### src/rtl/ring_counter_top_2.sv
// Knight Rider style bouncing ring counter: one lit bit sweeps LSB->MSB->LSB,
// advancing once per DIV clocks. Output is registered.
module ring_counter_top_2 #(
  parameter int unsigned WIDTH = 8,
  parameter int unsigned DIV   = 1
) (
  input  logic             clk_i,
  input  logic             sys_rst_n_i,
  output logic [WIDTH-1:0] counter_o
);

  localparam int unsigned CNT_W = (DIV > 1) ? $clog2(DIV) : 1;
  localparam logic [CNT_W-1:0] CNT_MAX = CNT_W'(DIV - 1);

  typedef enum logic {
    DIR_UP   = 1'b0,
    DIR_DOWN = 1'b1
  } dir_e;

  dir_e             dir_q;
  logic [CNT_W-1:0] cnt_q;
  logic             tick_c;
  logic             onehot_c;

  // Prescaler terminal count and one-hot sanity of the current pattern
  always_comb begin
    tick_c   = (cnt_q == CNT_MAX);
    onehot_c = (counter_o != '0) &&
               ((counter_o & (counter_o - WIDTH'(1))) == '0);
  end

  // Reset input is active-high despite its name; reset wins over any step
  always_ff @(posedge clk_i) begin
    if (sys_rst_n_i) begin
      cnt_q     <= '0;
      counter_o <= WIDTH'(1);
      dir_q     <= DIR_UP;
    end else begin
      cnt_q <= tick_c ? '0 : cnt_q + CNT_W'(1);
      if (tick_c) begin
        if (!onehot_c) begin
          counter_o <= WIDTH'(1);
          dir_q     <= DIR_UP;
        end else if (dir_q == DIR_UP) begin
          if (counter_o[WIDTH-1]) begin
            counter_o <= counter_o >> 1;
            dir_q     <= DIR_DOWN;
          end else begin
            counter_o <= counter_o << 1;
          end
        end else begin
          if (counter_o[0]) begin
            counter_o <= counter_o << 1;
            dir_q     <= DIR_UP;
          end else begin
            counter_o <= counter_o >> 1;
          end
        end
      end
    end
  end

endmodule

### config.mk
export PLATFORM = ihp-sg13g2
export DESIGN_NAME = ring_counter_top_2
export DESIGN_NICKNAME = d
export VERILOG_FILES = /design/src/rtl/ring_counter_top_2.sv
export SDC_FILE = /design/constraint.sdc
export NUM_CORES = 1
export LEC_CHECK = 0
export BUFFER_PORTS_ARGS = -buffer_cell sg13g2_buf_2
export CORE_MARGIN = 20
export CORE_UTILIZATION = 23
export CTS_CLUSTER_SIZE = 6
export DETAILED_ROUTE_END_ITERATION = 10
export HOLD_SLACK_MARGIN = 0.1
export PLACE_DENSITY = 0.38
export RECOVER_POWER = 25
export SLEW_MARGIN = 20
export SYNTH_ARGS = -nofsm -noshare
export SYNTH_HDL_FRONTEND = slang
export SYNTH_SLANG_ARGS = --single-unit
### constraint.sdc
create_clock -name clk_i -period 1.6 [get_ports clk_i]
set_clock_uncertainty 0.05 [all_clocks]
set_input_delay 0.16 -clock clk_i [delete_from_list [all_inputs] [get_ports clk_i]]
set_output_delay 0.16 -clock clk_i [all_outputs]
set_load 0.005 [all_outputs]
* Word level (Yosys, flattened, before mapping)
Cells that the tools add are included.
Storage, ports and cells: bits in registers 10, input port bits 2
Cells by class: add/subtract/negate cells 2, mux-type cells 8, bitwise gates (word level) 2, reduce and logical (&&, ||, !) cells 4
Operator list (count):
- two-way mux 8 bit | 4
- bitwise AND 8 bit | 1
- logical NOT 8 bit | 1
- nonzero test 8 bit | 1
- subtractor 8 x 1 -> 8 bit (second input constant) | 1
- two-way mux 1 bit | 4
- OR reduction 2 bit | 1
- adder 1 bit (second input constant) | 1
- logical AND 1 bit | 1
- NOT 1 bit | 1

* Logic depth before layout (Yosys ltp)
Gate-level depths: netlist (run 1).
depth in word-level cells 5, depth in mapped cells 5

* Worst setup path before layout (run 1)
Ideal clock, no wire load.
kind register -> register, start point register counter_o[0], end point register counter_o[0], library setup time 0.119 ns, arrival 0.857 ns, data required time 1.431 ns, path slack 0.574 ns, cell stages (with the launch flop) 6, path through dfrbpq_1 -> nor4_2 -> nand4_1 -> nand4_1 -> o21ai_1 -> a21o_1
Between the ends: longest elaborated chain between the ends 5, elaborated cells between the ends (all ways) 8, those cells by class 1 x add/sub; 3 x mux; 1 x bitwise; 3 x reduce/logical
Ends and longest elaborated chain:
- start, declared | RTL line 9 | output logic [WIDTH-1:0] counter_o
- start signal, assigned | RTL line 46 | counter_o <= counter_o >> 1;
- start signal, assigned | RTL line 49 | counter_o <= counter_o << 1;
- start signal, assigned | RTL line 53 | counter_o <= counter_o << 1;
- subtractor 8 x 1 -> 8 bit | RTL line 29 | ((counter_o & (counter_o - WIDTH'(1))) == '0);
- bitwise AND 8 bit | RTL line 29
- logical NOT 8 bit | RTL line 29
- logical AND 1 bit | RTL line 28 | onehot_c = (counter_o != '0) &&
- two-way mux 8 bit * | RTL line 41 | if (!onehot_c) begin
Mark *: on every way between the ends. The rest lies on a longest branch, timed or not. A chain may end at the register's enable or synchronous reset.

* Final worst setup path (run 1)
start point register counter_o[0], end point register counter_o[1]
Same word-level chain as after synthesis.

==> impl_metrics.csv, run 1 <==
group,metric,value,unit
placed_design,port-buffer-count,9,
clocking,cts_buffers,3,
power,power_density,406,nW/um^2
worst_hold_path,min_path_type,"input port to flop",
power,p_sw,0.000105,W
clocking,cts_buffer_depth,2,
setup_path,crit_fanout,7,
synthesis,ys_ff_latch,10,
sta,setup_tns,0,ns
synthesis,synth_comb_area_leader,"simple AND/OR/NAND/NOR gates",
clocking,insertion_delay,0.17,ns
flow_run,max-cap-violations,0,
setup_path,cp_slowest_cell,"dfrbpq_1",
setup_path,arrival,1.17,ns
die,pin_count,10,
synthesis,synth_common_cells,"o21ai_1 (11), dfrbpq_1 (10), nand2_1 (8), nand3b_1 (8)",
synthesis,yosysSeqAreaShare,41.9,%
drt,firstDrtPassIters,3,
clocking,cts_hold_buffers,0,
synthesis,synth_xor_area_share,0,%
setup_path,critPathKind,"flop to flop",
setup_path,start_kind,"flop",
placed_design,place_hpwl,1670,um
synthesis,yosysTopAreaCell,"dfrbpq_1",
placed_design,post-place-ws,0.438,ns
synthesis,ys.flop_type,"dfrbpq_1",
sta,worst_pin_slew,0.248,ns
sta,grt_setup_unrepaired,"false",
die,die_y,111,um
clocking,ctsResizeCount,0,
drt,drc_errors,0,
sta,finalMaxSlewViolations,0,
cells_and_area,nFillCells,349,
power,power_leakage,219,nW
clocking,cts.reportedPaths.clkPinSlew,0.05,ns
die,start_util,24.2,%
setup_path,cp_data_required_time,1.59,ns
clocking,cts.sinks,10,
setup_path,cp_common_cell,"nand4_1",
cells_and_area,drive_above_1_share,15.6,%
power,p_seq_share,65.2,%
setup_path,crit_path_cell_trace,"nor4_2, nand4_1, nand4_1, nor2_2, o21ai_1",
cells_and_area,final_nets,100,
global_routing,grt-ovfl-total,0,
cells_and_area,final_cells,96,
setup_path,critPathCaptureType,"flop",
sta,hold_violations,0,
drt,wirelength,2200,um
clocking,htreeDepth,1,
global_routing,grt_use_total,2.70,%
cells_and_area,area_delta_synth_final,15.1,%
synthesis,synth_compound_area_share,14.6,%
clocking,cts_tree,"done",
synthesis,netlist_area,1170,sq um
power,ir_worst_vdd,3.50,mV
drt,avgViaCountPerCell,5.82,
drt,routedWlPerCell,22.9,um
synthesis,postSynthAreaPerCell,15.6,sq um
die,core,4830,sq um
placed_design,dp.cells,93,
cells_and_area,register_area,490,sq um
sta,worst_slack,0.418,ns
power,pwr-share-clk,24.0,%
setup_path,cpLargestDelayFamily,"simple AND/OR/NAND/NOR gates",
power,p_int,0.000441,W
synthesis,synthDistinctLibCells,24,
die,die_x,111,um
sta,max_clock_freq,846,MHz
synthesis,synthMuxAreaShare,9.63,%
drt,vias,559,
die,num_rows,18,
sta,fin_crit_sh,73.9,%
drt,drt_iter0_markers,28,
placed_design,globalplace.congestion,0.486,
global_routing,grt_pass1_wl,3540,um
setup_path,cp_num_buf_inv,0,
setup_path,slowest_delay,0.25,ns
synthesis,synth_simple_gate_area_share,28.4,%
drt,detail-route-antenna-nets,0,
sta,hold_ws,0.133,ns
sta,drv_fanout,0,
synthesis,yosys.area.top_type_share,41.9,%
sta,slew_headroom,90.1,%
clocking,cts_root_buffer,"buf_4",
run_status,status,"finished clean",
power,p_comb_share,10.8,%
global_routing,grt_pass1_vias,574,
synthesis,synthCells,75,
power,swShare,19.3,%
sta,min_period,1.18,ns
synthesis,synth_warnings,1,
cells_and_area,n_antenna_cell,0,
synthesis,synth_most_common_cell,"o21ai_1",
clocking,postCtsSetupBuffers,0,
power,total_power,0.000546,W
cells_and_area,multiInputGateArea,615,sq um
sta,setup-violations-final,0,
global_routing,grt_max_degree,9,
global_routing,grt_antenna_before_repair,0,
die,die_area,12400,sq um
synthesis,synth.area.top_cells,"dfrbpq_1 (42%), nand3b_1 (8.7%), o21ai_1 (8.5%)",
die,tap_cells,0,
==> worst register-to-register path, delay by kind of cell, from the launching register on <==
| family | cells | stage delay [ns] |
|---|---|---|
| flops | 1 | 0.25 |
| simple gates | 4 | 0.63 |
| compound gates | 1 | 0.11 |
==> per-layer routing <==
metal	GRT usage, %	routed length (um)	vias up
Metal4	0	39	0
Metal2	7.04	1180	249
Metal3	4.15	973	4
Metal1	-	-	306
Metal5	0	0	-
==> worst paths after layout <==
check	from	endpoint	slack [ns]	cells after the start
min	sys_rst_n_i	counter_o[0]	0.13	2
min reg2reg	cnt_q	counter_o[3]	0.30	2
max reg2reg	counter_o[0]	counter_o[1]	0.42	5
max	counter_o[0]	counter_o[1]	0.42	5
==> area by class of cell <==
type	instances	share of cell area (%)
Inverter	5	2.02
Tie cell	11	5.94
Timing Repair Buffer	11	6.61
Clock buffer	3	3.24
Multi-Input combinational cell	56	45.7
Sequential cell	10	36.4
==> registers in the layout (all words and copies together) (netlist names) <==
register	count
counter_o	8
cnt_q	1
dir_q	1
==> through the flow <==
step / area, sq um / util (%)
floorplan: 1230 / -
global placement: 1310 / 27.1
detailed placement: 1310 / 27.1
CTS: 1350 / 28.0
global route: 1340 / 27.8
finish: 1340 / 27.8
==> cell families (layout without fill, tap and decap cells) <==
logic type,Yosys count,in the layout
muxes,6,6
and+or+nand+nor,33,33
other,2,11
DFF,10,10
buffers and inverters,7,19
AOI/OAI and AO/OA,17,17
==> layout by cell type, fill, tap and decap left out, types with 2 or more instances in the layout <==
master and count:
inv_1 5, mux2_1 4, tiehi 10, buf_1 6, buf_2 5, o21ai_1 11, nand3b_1 8, buf_4 3
a21oi_1 2, nand2_1 8, a21oi_2 2, nand4_1 5, mux2_2 2, nor2_1 5, dfrbpq_1 10
==> power groups by stage <==
stage          Combinational (W)  Clock (W)  Sequential, W
4_1_cts                0.0000609   0.000139       0.000356
5_1_grt                0.0000660   0.000148       0.000357
2_1_floorplan          0.0000458          0       0.000358
3_3_place_gp           0.0000622          0       0.000361
6_report               0.0000590   0.000131       0.000356
3_5_place_dp           0.0000605          0       0.000361
No activity file was read; power rests on OpenSTA's default activity.
==> run 2, diff against run 1 <==
Settings changed: ABC_AREA set to 1, PLACE_DENSITY 0.38 to 0.39.
Clock period 1.6 ns to 1.2 ns, I/O delays scaled along.
==> run 2 against run 1 <==
Die area down 1.4%. Clock power up 31%. Sequential share of layout area down 2.6 points. First-iteration DRC count up 25%. Utilization up 4.5 points. Non-clock buffer count up 14. Synthesized cell count up 19%.
==> impl_metrics.csv, run 2 <==
group,metric,value,unit
run_status,status,"finished clean",
cells_and_area,drive_above_1_share,15.3,%
clocking,htreeDepth,1,
cells_and_area,area_delta_synth_final,27.5,%
global_routing,grt_antenna_before_repair,0,
sta,finalMaxSlewViolations,0,
cells_and_area,nFillCells,321,
die,die_area,12200,sq um
sta,drv_fanout,0,
sta,worst_pin_slew,0.226,ns
drt,vias,654,
power,ir_worst_vdd,3.98,mV
cells_and_area,final_cells,124,
clocking,insertion_delay,0.17,ns
drt,routedWlPerCell,19.0,um
synthesis,synth_common_cells,"nand2_1 (25), a21oi_1 (13), dfrbpq_1 (10)",
cells_and_area,n_antenna_cell,0,
clocking,cts_tree,"done",
setup_path,arrival,1.12,ns
setup_path,cp_data_required_time,1.21,ns
synthesis,synth_warnings,1,
power,p_int,0.000617,W
cells_and_area,largest_register,"counter_o",
synthesis,postSynthAreaPerCell,12.8,sq um
drt,detail-route-antenna-nets,0,
cells_and_area,layout_common_cells,"nand2_1 (24), buf_1 (15), a21oi_1 (13), tiehi (10), nand3_1 (9)",
power,pwr-share-clk,21.8,%
cells_and_area,final_nets,128,
sta,setup-violations-final,0,
placed_design,place_hpwl,1850,um
placed_design,dp.cells,115,
sta,setup_tns,0,ns
power,p_comb_share,16.5,%
synthesis,yosysTopAreaCell,"dfrbpq_1",
drt,drt_iter0_markers,35,
clocking,cts_root_buffer,"buf_4",
global_routing,grt_max_degree,7,
clocking,cts.sinks,10,
drt,wirelength,2360,um
drt,drc_errors,0,
placed_design,port-buffer-count,9,
die,core,4500,sq um
setup_path,crit_fanout,6,
cells_and_area,layout_commonest_cell,"nand2_1",
setup_path,critPathCaptureType,"flop",
setup_path,rrSetupSlack,0.08,ns
die,start_util,25.4,%
power,power_density,538,nW/um^2
clocking,cts_buffer_depth,2,
power,total_power,0.000784,W
flow_run,max-cap-violations,0,
synthesis,ys_ff_latch,10,
synthesis,synth_most_common_cell,"nand2_1",
cells_and_area,largest_register_ffs,8,
drt,firstDrtPassIters,3,
die,die_y,110,um
synthesis,netlist_area,1140,sq um
die,die_x,110,um
setup_path,critPathKind,"flop to flop",
setup_path,start_kind,"flop",
die,pin_count,10,
sta,hold_violations,0,
synthesis,ys.flop_type,"dfrbpq_1",
sta,min_period,1.12,ns
worst_hold_path,min_path_type,"flop to flop",
synthesis,yosys.area.top_type_share,42.9,%
power,power_leakage,191,nW
die,tap_cells,0,
synthesis,synthCells,89,
power,p_seq_share,61.7,%
die,num_rows,17,
sta,fin_crit_sh,93.1,%
placed_design,place_area,1350,sq um
cells_and_area,largestRegisters,"counter_o: 8 flops, cnt_q: 1 flops, dir_q: 1 flops",
synthesis,synth.area.top_cells,"dfrbpq_1 (43%), nand2_1 (16%), a21oi_1 (10%)",
cells_and_area,postLayoutCellArea,1460,sq um
global_routing,grt_pass1_wl,3950,um
global_routing,grt_pass1_vias,713,
sta,slew_headroom,91.0,%
synthesis,synthDistinctLibCells,15,
clocking,cts_buffers,3,
power,p_sw,0.000167,W
synthesis,yosysSeqAreaShare,42.9,%
sta,hold_ws,0.311,ns
sta,max_clock_freq,895,MHz
power,swShare,21.3,%
placed_design,globalplace.congestion,0.475,
global_routing,grt-ovfl-total,0,
drt,avgViaCountPerCell,5.27,
clocking,cts.reportedPaths.clkPinSlew,0.04,ns
global_routing,grt_use_total,2.96,%
==> run 2: cell count changes after synthesis, sizes merged, moves of 2 or more <==
| cell | previous run | this run |
|---|---|---|
| a21oi | 4 | 13 |
| inv | 5 | 8 |
| mux2 | 6 | 0 |
| nand2 | 8 | 26 |
| nand3 | 1 | 9 |
| nand3b | 8 | 0 |
| nor2 | 6 | 8 |
| nor4 | 2 | 0 |
| o21ai | 11 | 4 |
| or2 | 2 | 0 |
==> run 2: worst paths after layout <==
path,endpoint,from,cells past startpoint
hold / removal,counter_o[5],counter_o[5],2
hold reg to reg,counter_o[5],counter_o[5],2
setup reg to reg,counter_o[0],counter_o[1],9
setup / recovery,counter_o[0],counter_o[1],9
==> run 2: worst max-delay path: stages, from the launching register on <==
cell and delay (ns):
dfrbpq_2 0.20, nor2_2 0.08, nand3_1 0.13, nor2_2 0.09
nor2_1 0.05, nor2_2 0.11, nand3_1 0.11, buf_4 0.10
nand2_1 0.03, nand2_1 0.04
==> run 2: logic make-up (layout without fill, tap and decap cells) <==
family	Yosys count	count (layout)	synth area share, %
DFF	10	10	42.9
other	2	11	1.27
xor gates and xnor gates	1	1	1.27
buffers and inverters	10	36	5.08
and+or+nand+nor	48	48	34.8
AOI/OAI and AO/OA	18	18	14.8
==> run 2: final cells by class <==
class | count | area, sq um | share of cell area [%]
Clock buffer | 3 | 43.5 | 2.99
Sequential cell | 10 | 494 | 33.9
Timing Repair Buffer | 25 | 212 | 14.6
Multi-Input combinational cell | 67 | 584 | 40.1
Tie cell | 11 | 79.8 | 5.48
Inverter | 8 | 43.5 | 2.99
==> run 2: through the flow <==
stage | worst slack (ns) | util, %
final | 0.0833 | 32.4
after global routing | -0.0164 | 32.4
after CTS | 0.0223 | 31.3
after detailed placement | 0.0380 | 29.9
after global placement | 0.0448 | 29.9
after floorplan | 0.170 | -
==> run 2: timing repair <==
item	in CTS	in global routing
resized for setup	0	4
hold buffers	1	0
setup buffers	0	5
setup endpoints to repair	0	6
hold endpoints to repair	3	0
==> run 2: metal layers <==
metal	vias up	track usage, %	part of all wire (%)	wire length, um
Metal1	366	-	-	-
Metal2	278	7.70	55	1310
Metal3	10	4.41	42	1000
Metal4	0	0.157	2.1	49
Metal5	-	0	0	0
==> run 2: power by group through the flow <==
stage | sequential, W | clock, W | combinational (W)
3_3_place_gp | 0.000488 | 0 | 0.000111
6_report | 0.000484 | 0.000171 | 0.000129
5_1_grt | 0.000486 | 0.000195 | 0.000147
2_1_floorplan | 0.000487 | 0 | 0.0000657
3_5_place_dp | 0.000488 | 0 | 0.000108
4_1_cts | 0.000482 | 0.000182 | 0.000110
==> run 3, diff against run 2 <==
Settings changed: CELL_PAD_IN_SITES_DETAIL_PLACEMENT set to 0, CELL_PAD_IN_SITES_GLOBAL_PLACEMENT set to 1, PLACE_DENSITY 0.39 to 0.47, RECOVER_POWER 25 to 100.
==> run 3 against run 2 <==
Maximum frequency rose by 0.64%. Sequential share of layout area rose by 0.21 points. Non-clock buffer count shrank 1.
==> impl_metrics.csv, run 3 (synthesized netlist as in run 2, its figures left out) <==
group,metric,value,unit
setup_path,arrival,1.11,ns
global_routing,grt_antenna_before_repair,0,
clocking,insertion_delay,0.17,ns
clocking,cts_tree,"done",
power,p_comb_share,17.1,%
global_routing,grt-ovfl-total,0,
drt,wirelength,2500,um
cells_and_area,nFillCells,328,
drt,drt_iter0_markers,26,
flow_run,max-cap-violations,0,
cells_and_area,layout_common_cells,"nand2_1 (25), a21oi_1 (13), buf_2 (12), buf_1 (11), tiehi (10)",
clocking,cts.reportedPaths.clkPinSlew,0.04,ns
worst_hold_path,worstHoldPathCells,4,
cells_and_area,drive_above_1_share,18.7,%
die,die_y,110,um
die,tap_cells,0,
drt,routedWlPerCell,20.4,um
sta,finalMaxSlewViolations,0,
cells_and_area,area_delta_synth_final,26.7,%
global_routing,grt_max_degree,8,
placed_design,post-place-ws,0.0417,ns
worst_hold_path,min_path_type,"input port to flop",
sta,min_period,1.11,ns
die,pin_count,10,
cells_and_area,register_area,494,sq um
cells_and_area,final_nets,127,
setup_path,r2r_end,"counter_o[1]",
power,power_density,543,nW/um^2
cells_and_area,final_cells,123,
placed_design,dp.cells,116,
clocking,cts_root_buffer,"buf_4",
drt,avgViaCountPerCell,5.44,
clocking,htreeDepth,1,
drt,detail-route-antenna-nets,0,
cells_and_area,layout_commonest_cell,"nand2_1",
global_routing,grt_pass1_vias,675,
setup_path,start_kind,"flop",
placed_design,place_hpwl,1930,um
power,ir_worst_vdd,1.81,mV
setup_path,critPathKind,"flop to flop",
setup_path,reg2reg_depth,8,
die,die_x,110,um
setup_path,rrSetupSlack,0.09,ns
placed_design,globalplace.congestion,0.472,
setup_path,critPathCaptureType,"flop",
sta,fin_crit_sh,92.5,%
sta,grt_setup_unrepaired,"true",
sta,setup-violations-final,0,
clocking,cts_buffer_depth,2,
clocking,cts.sinks,10,
run_status,status,"finished clean",
sta,max_clock_freq,901,MHz
setup_path,regToRegStartpoint,"counter_o[0]",
global_routing,grt_use_total,3.02,%
sta,worst_pin_slew,0.183,ns
cells_and_area,multiInputGateArea,584,sq um
drt,drc_errors,0,
cells_and_area,postLayoutCoreUtil,32.2,%
power,p_int,0.000618,W
placed_design,port-buffer-count,9,
drt,firstDrtPassIters,4,
global_routing,grt_pass1_wl,4130,um
cells_and_area,largest_register_ffs,8,
die,start_util,25.4,%
power,p_sw,0.000167,W
die,core,4500,sq um
setup_path,crit_fanout,6,
setup_path,cp_data_required_time,1.20,ns
power,p_seq_share,61.5,%
sta,hold_ws,0.120,ns
power,pwr-share-clk,21.4,%
sta,slew_headroom,92.7,%
sta,worst_slack,0.0903,ns
die,num_rows,17,
sta,hold_violations,0,
clocking,cts_buffers,3,
power,swShare,21.3,%
worst_hold_path,hold_end,"counter_o[6]",
cells_and_area,n_antenna_cell,0,
die,die_area,12200,sq um
power,power_leakage,190,nW
sta,drv_fanout,0,
cells_and_area,largestRegisters,"counter_o: 8 flops, cnt_q: 1 flops, dir_q: 1 flops",
cells_and_area,largest_register,"counter_o",
worst_hold_path,worstHoldStart,"sys_rst_n_i",
drt,vias,669,
[run 3: cell types whose count changed in the layout (fill, tap and decap cells not counted), sizes merged]
cell         previous run  this run
dlygate4sd3             1         0
[run 3: layer usage]
metal / up-vias / wire, um / global-route usage, %
Metal4: 0 / 33 / 0
Metal5: - / 0 / 0
Metal1: 362 / - / -
Metal2: 299 / 1350 / 7.78
Metal3: 8 / 1120 / 4.71
[run 3: layout make-up]
type,count,area share (%)
inverters,8,3.01
multi-input cells,67,40.4
flip-flops and latches,10,34.1
tie cells,11,5.51
clock buffers,3,3.01
repair buffers,24,14.0
[run 3: worst max path at each step]
stage,start,endpoint,slack [ns],depth (start not counted)
final,counter_o[0],counter_o[1],0.09,8
after global routing,counter_o[0],counter_o[0],-0.03,9
after CTS,counter_o[0],counter_o[1],0.02,7
after detailed placement,counter_o[0],counter_o[1],0.04,7
after global placement,counter_o[0],counter_o[0],0.02,8
after floorplan,counter_o[0],counter_o[0],0.17,8
[run 3: timing repair]
| item | in CTS | in global routing |
|---|---|---|
| gates resized for setup | 0 | 6 |
| setup endpoints to repair | 0 | 7 |
| hold buffers | 0 | 0 |
| setup buffers | 0 | 4 |
[run 3: metrics by stage]
step                TNS (ns)  instance area, sq um  power (W)
CTS                        0                  1400   0.000773
floorplan                  0                  1210   0.000553
global placement           0                  1360   0.000605
finish                     0                  1450   0.000786
detailed placement         0                  1360   0.000601
global route         -0.0774                  1450   0.000829
[run 3: power by group through the flow]
stage / Combinational (W) / Sequential (W) / Clock (W)
3_5_place_dp: 0.000113 / 0.000487 / 0
4_1_cts: 0.000114 / 0.000482 / 0.000177
3_3_place_gp: 0.000117 / 0.000488 / 0
2_1_floorplan: 0.0000657 / 0.000487 / 0
5_1_grt: 0.000151 / 0.000485 / 0.000192
6_report: 0.000135 / 0.000484 / 0.000168
[run 3: worst max-delay path: stages (launching register included)]
cell	delay [ns]
dfrbpq_2	0.20
nor2_2	0.07
nand3_1	0.13
nor2_2	0.11
nand2_1	0.07
nand2_2	0.08
nand3_1	0.10
buf_4	0.10
a21oi_1	0.07
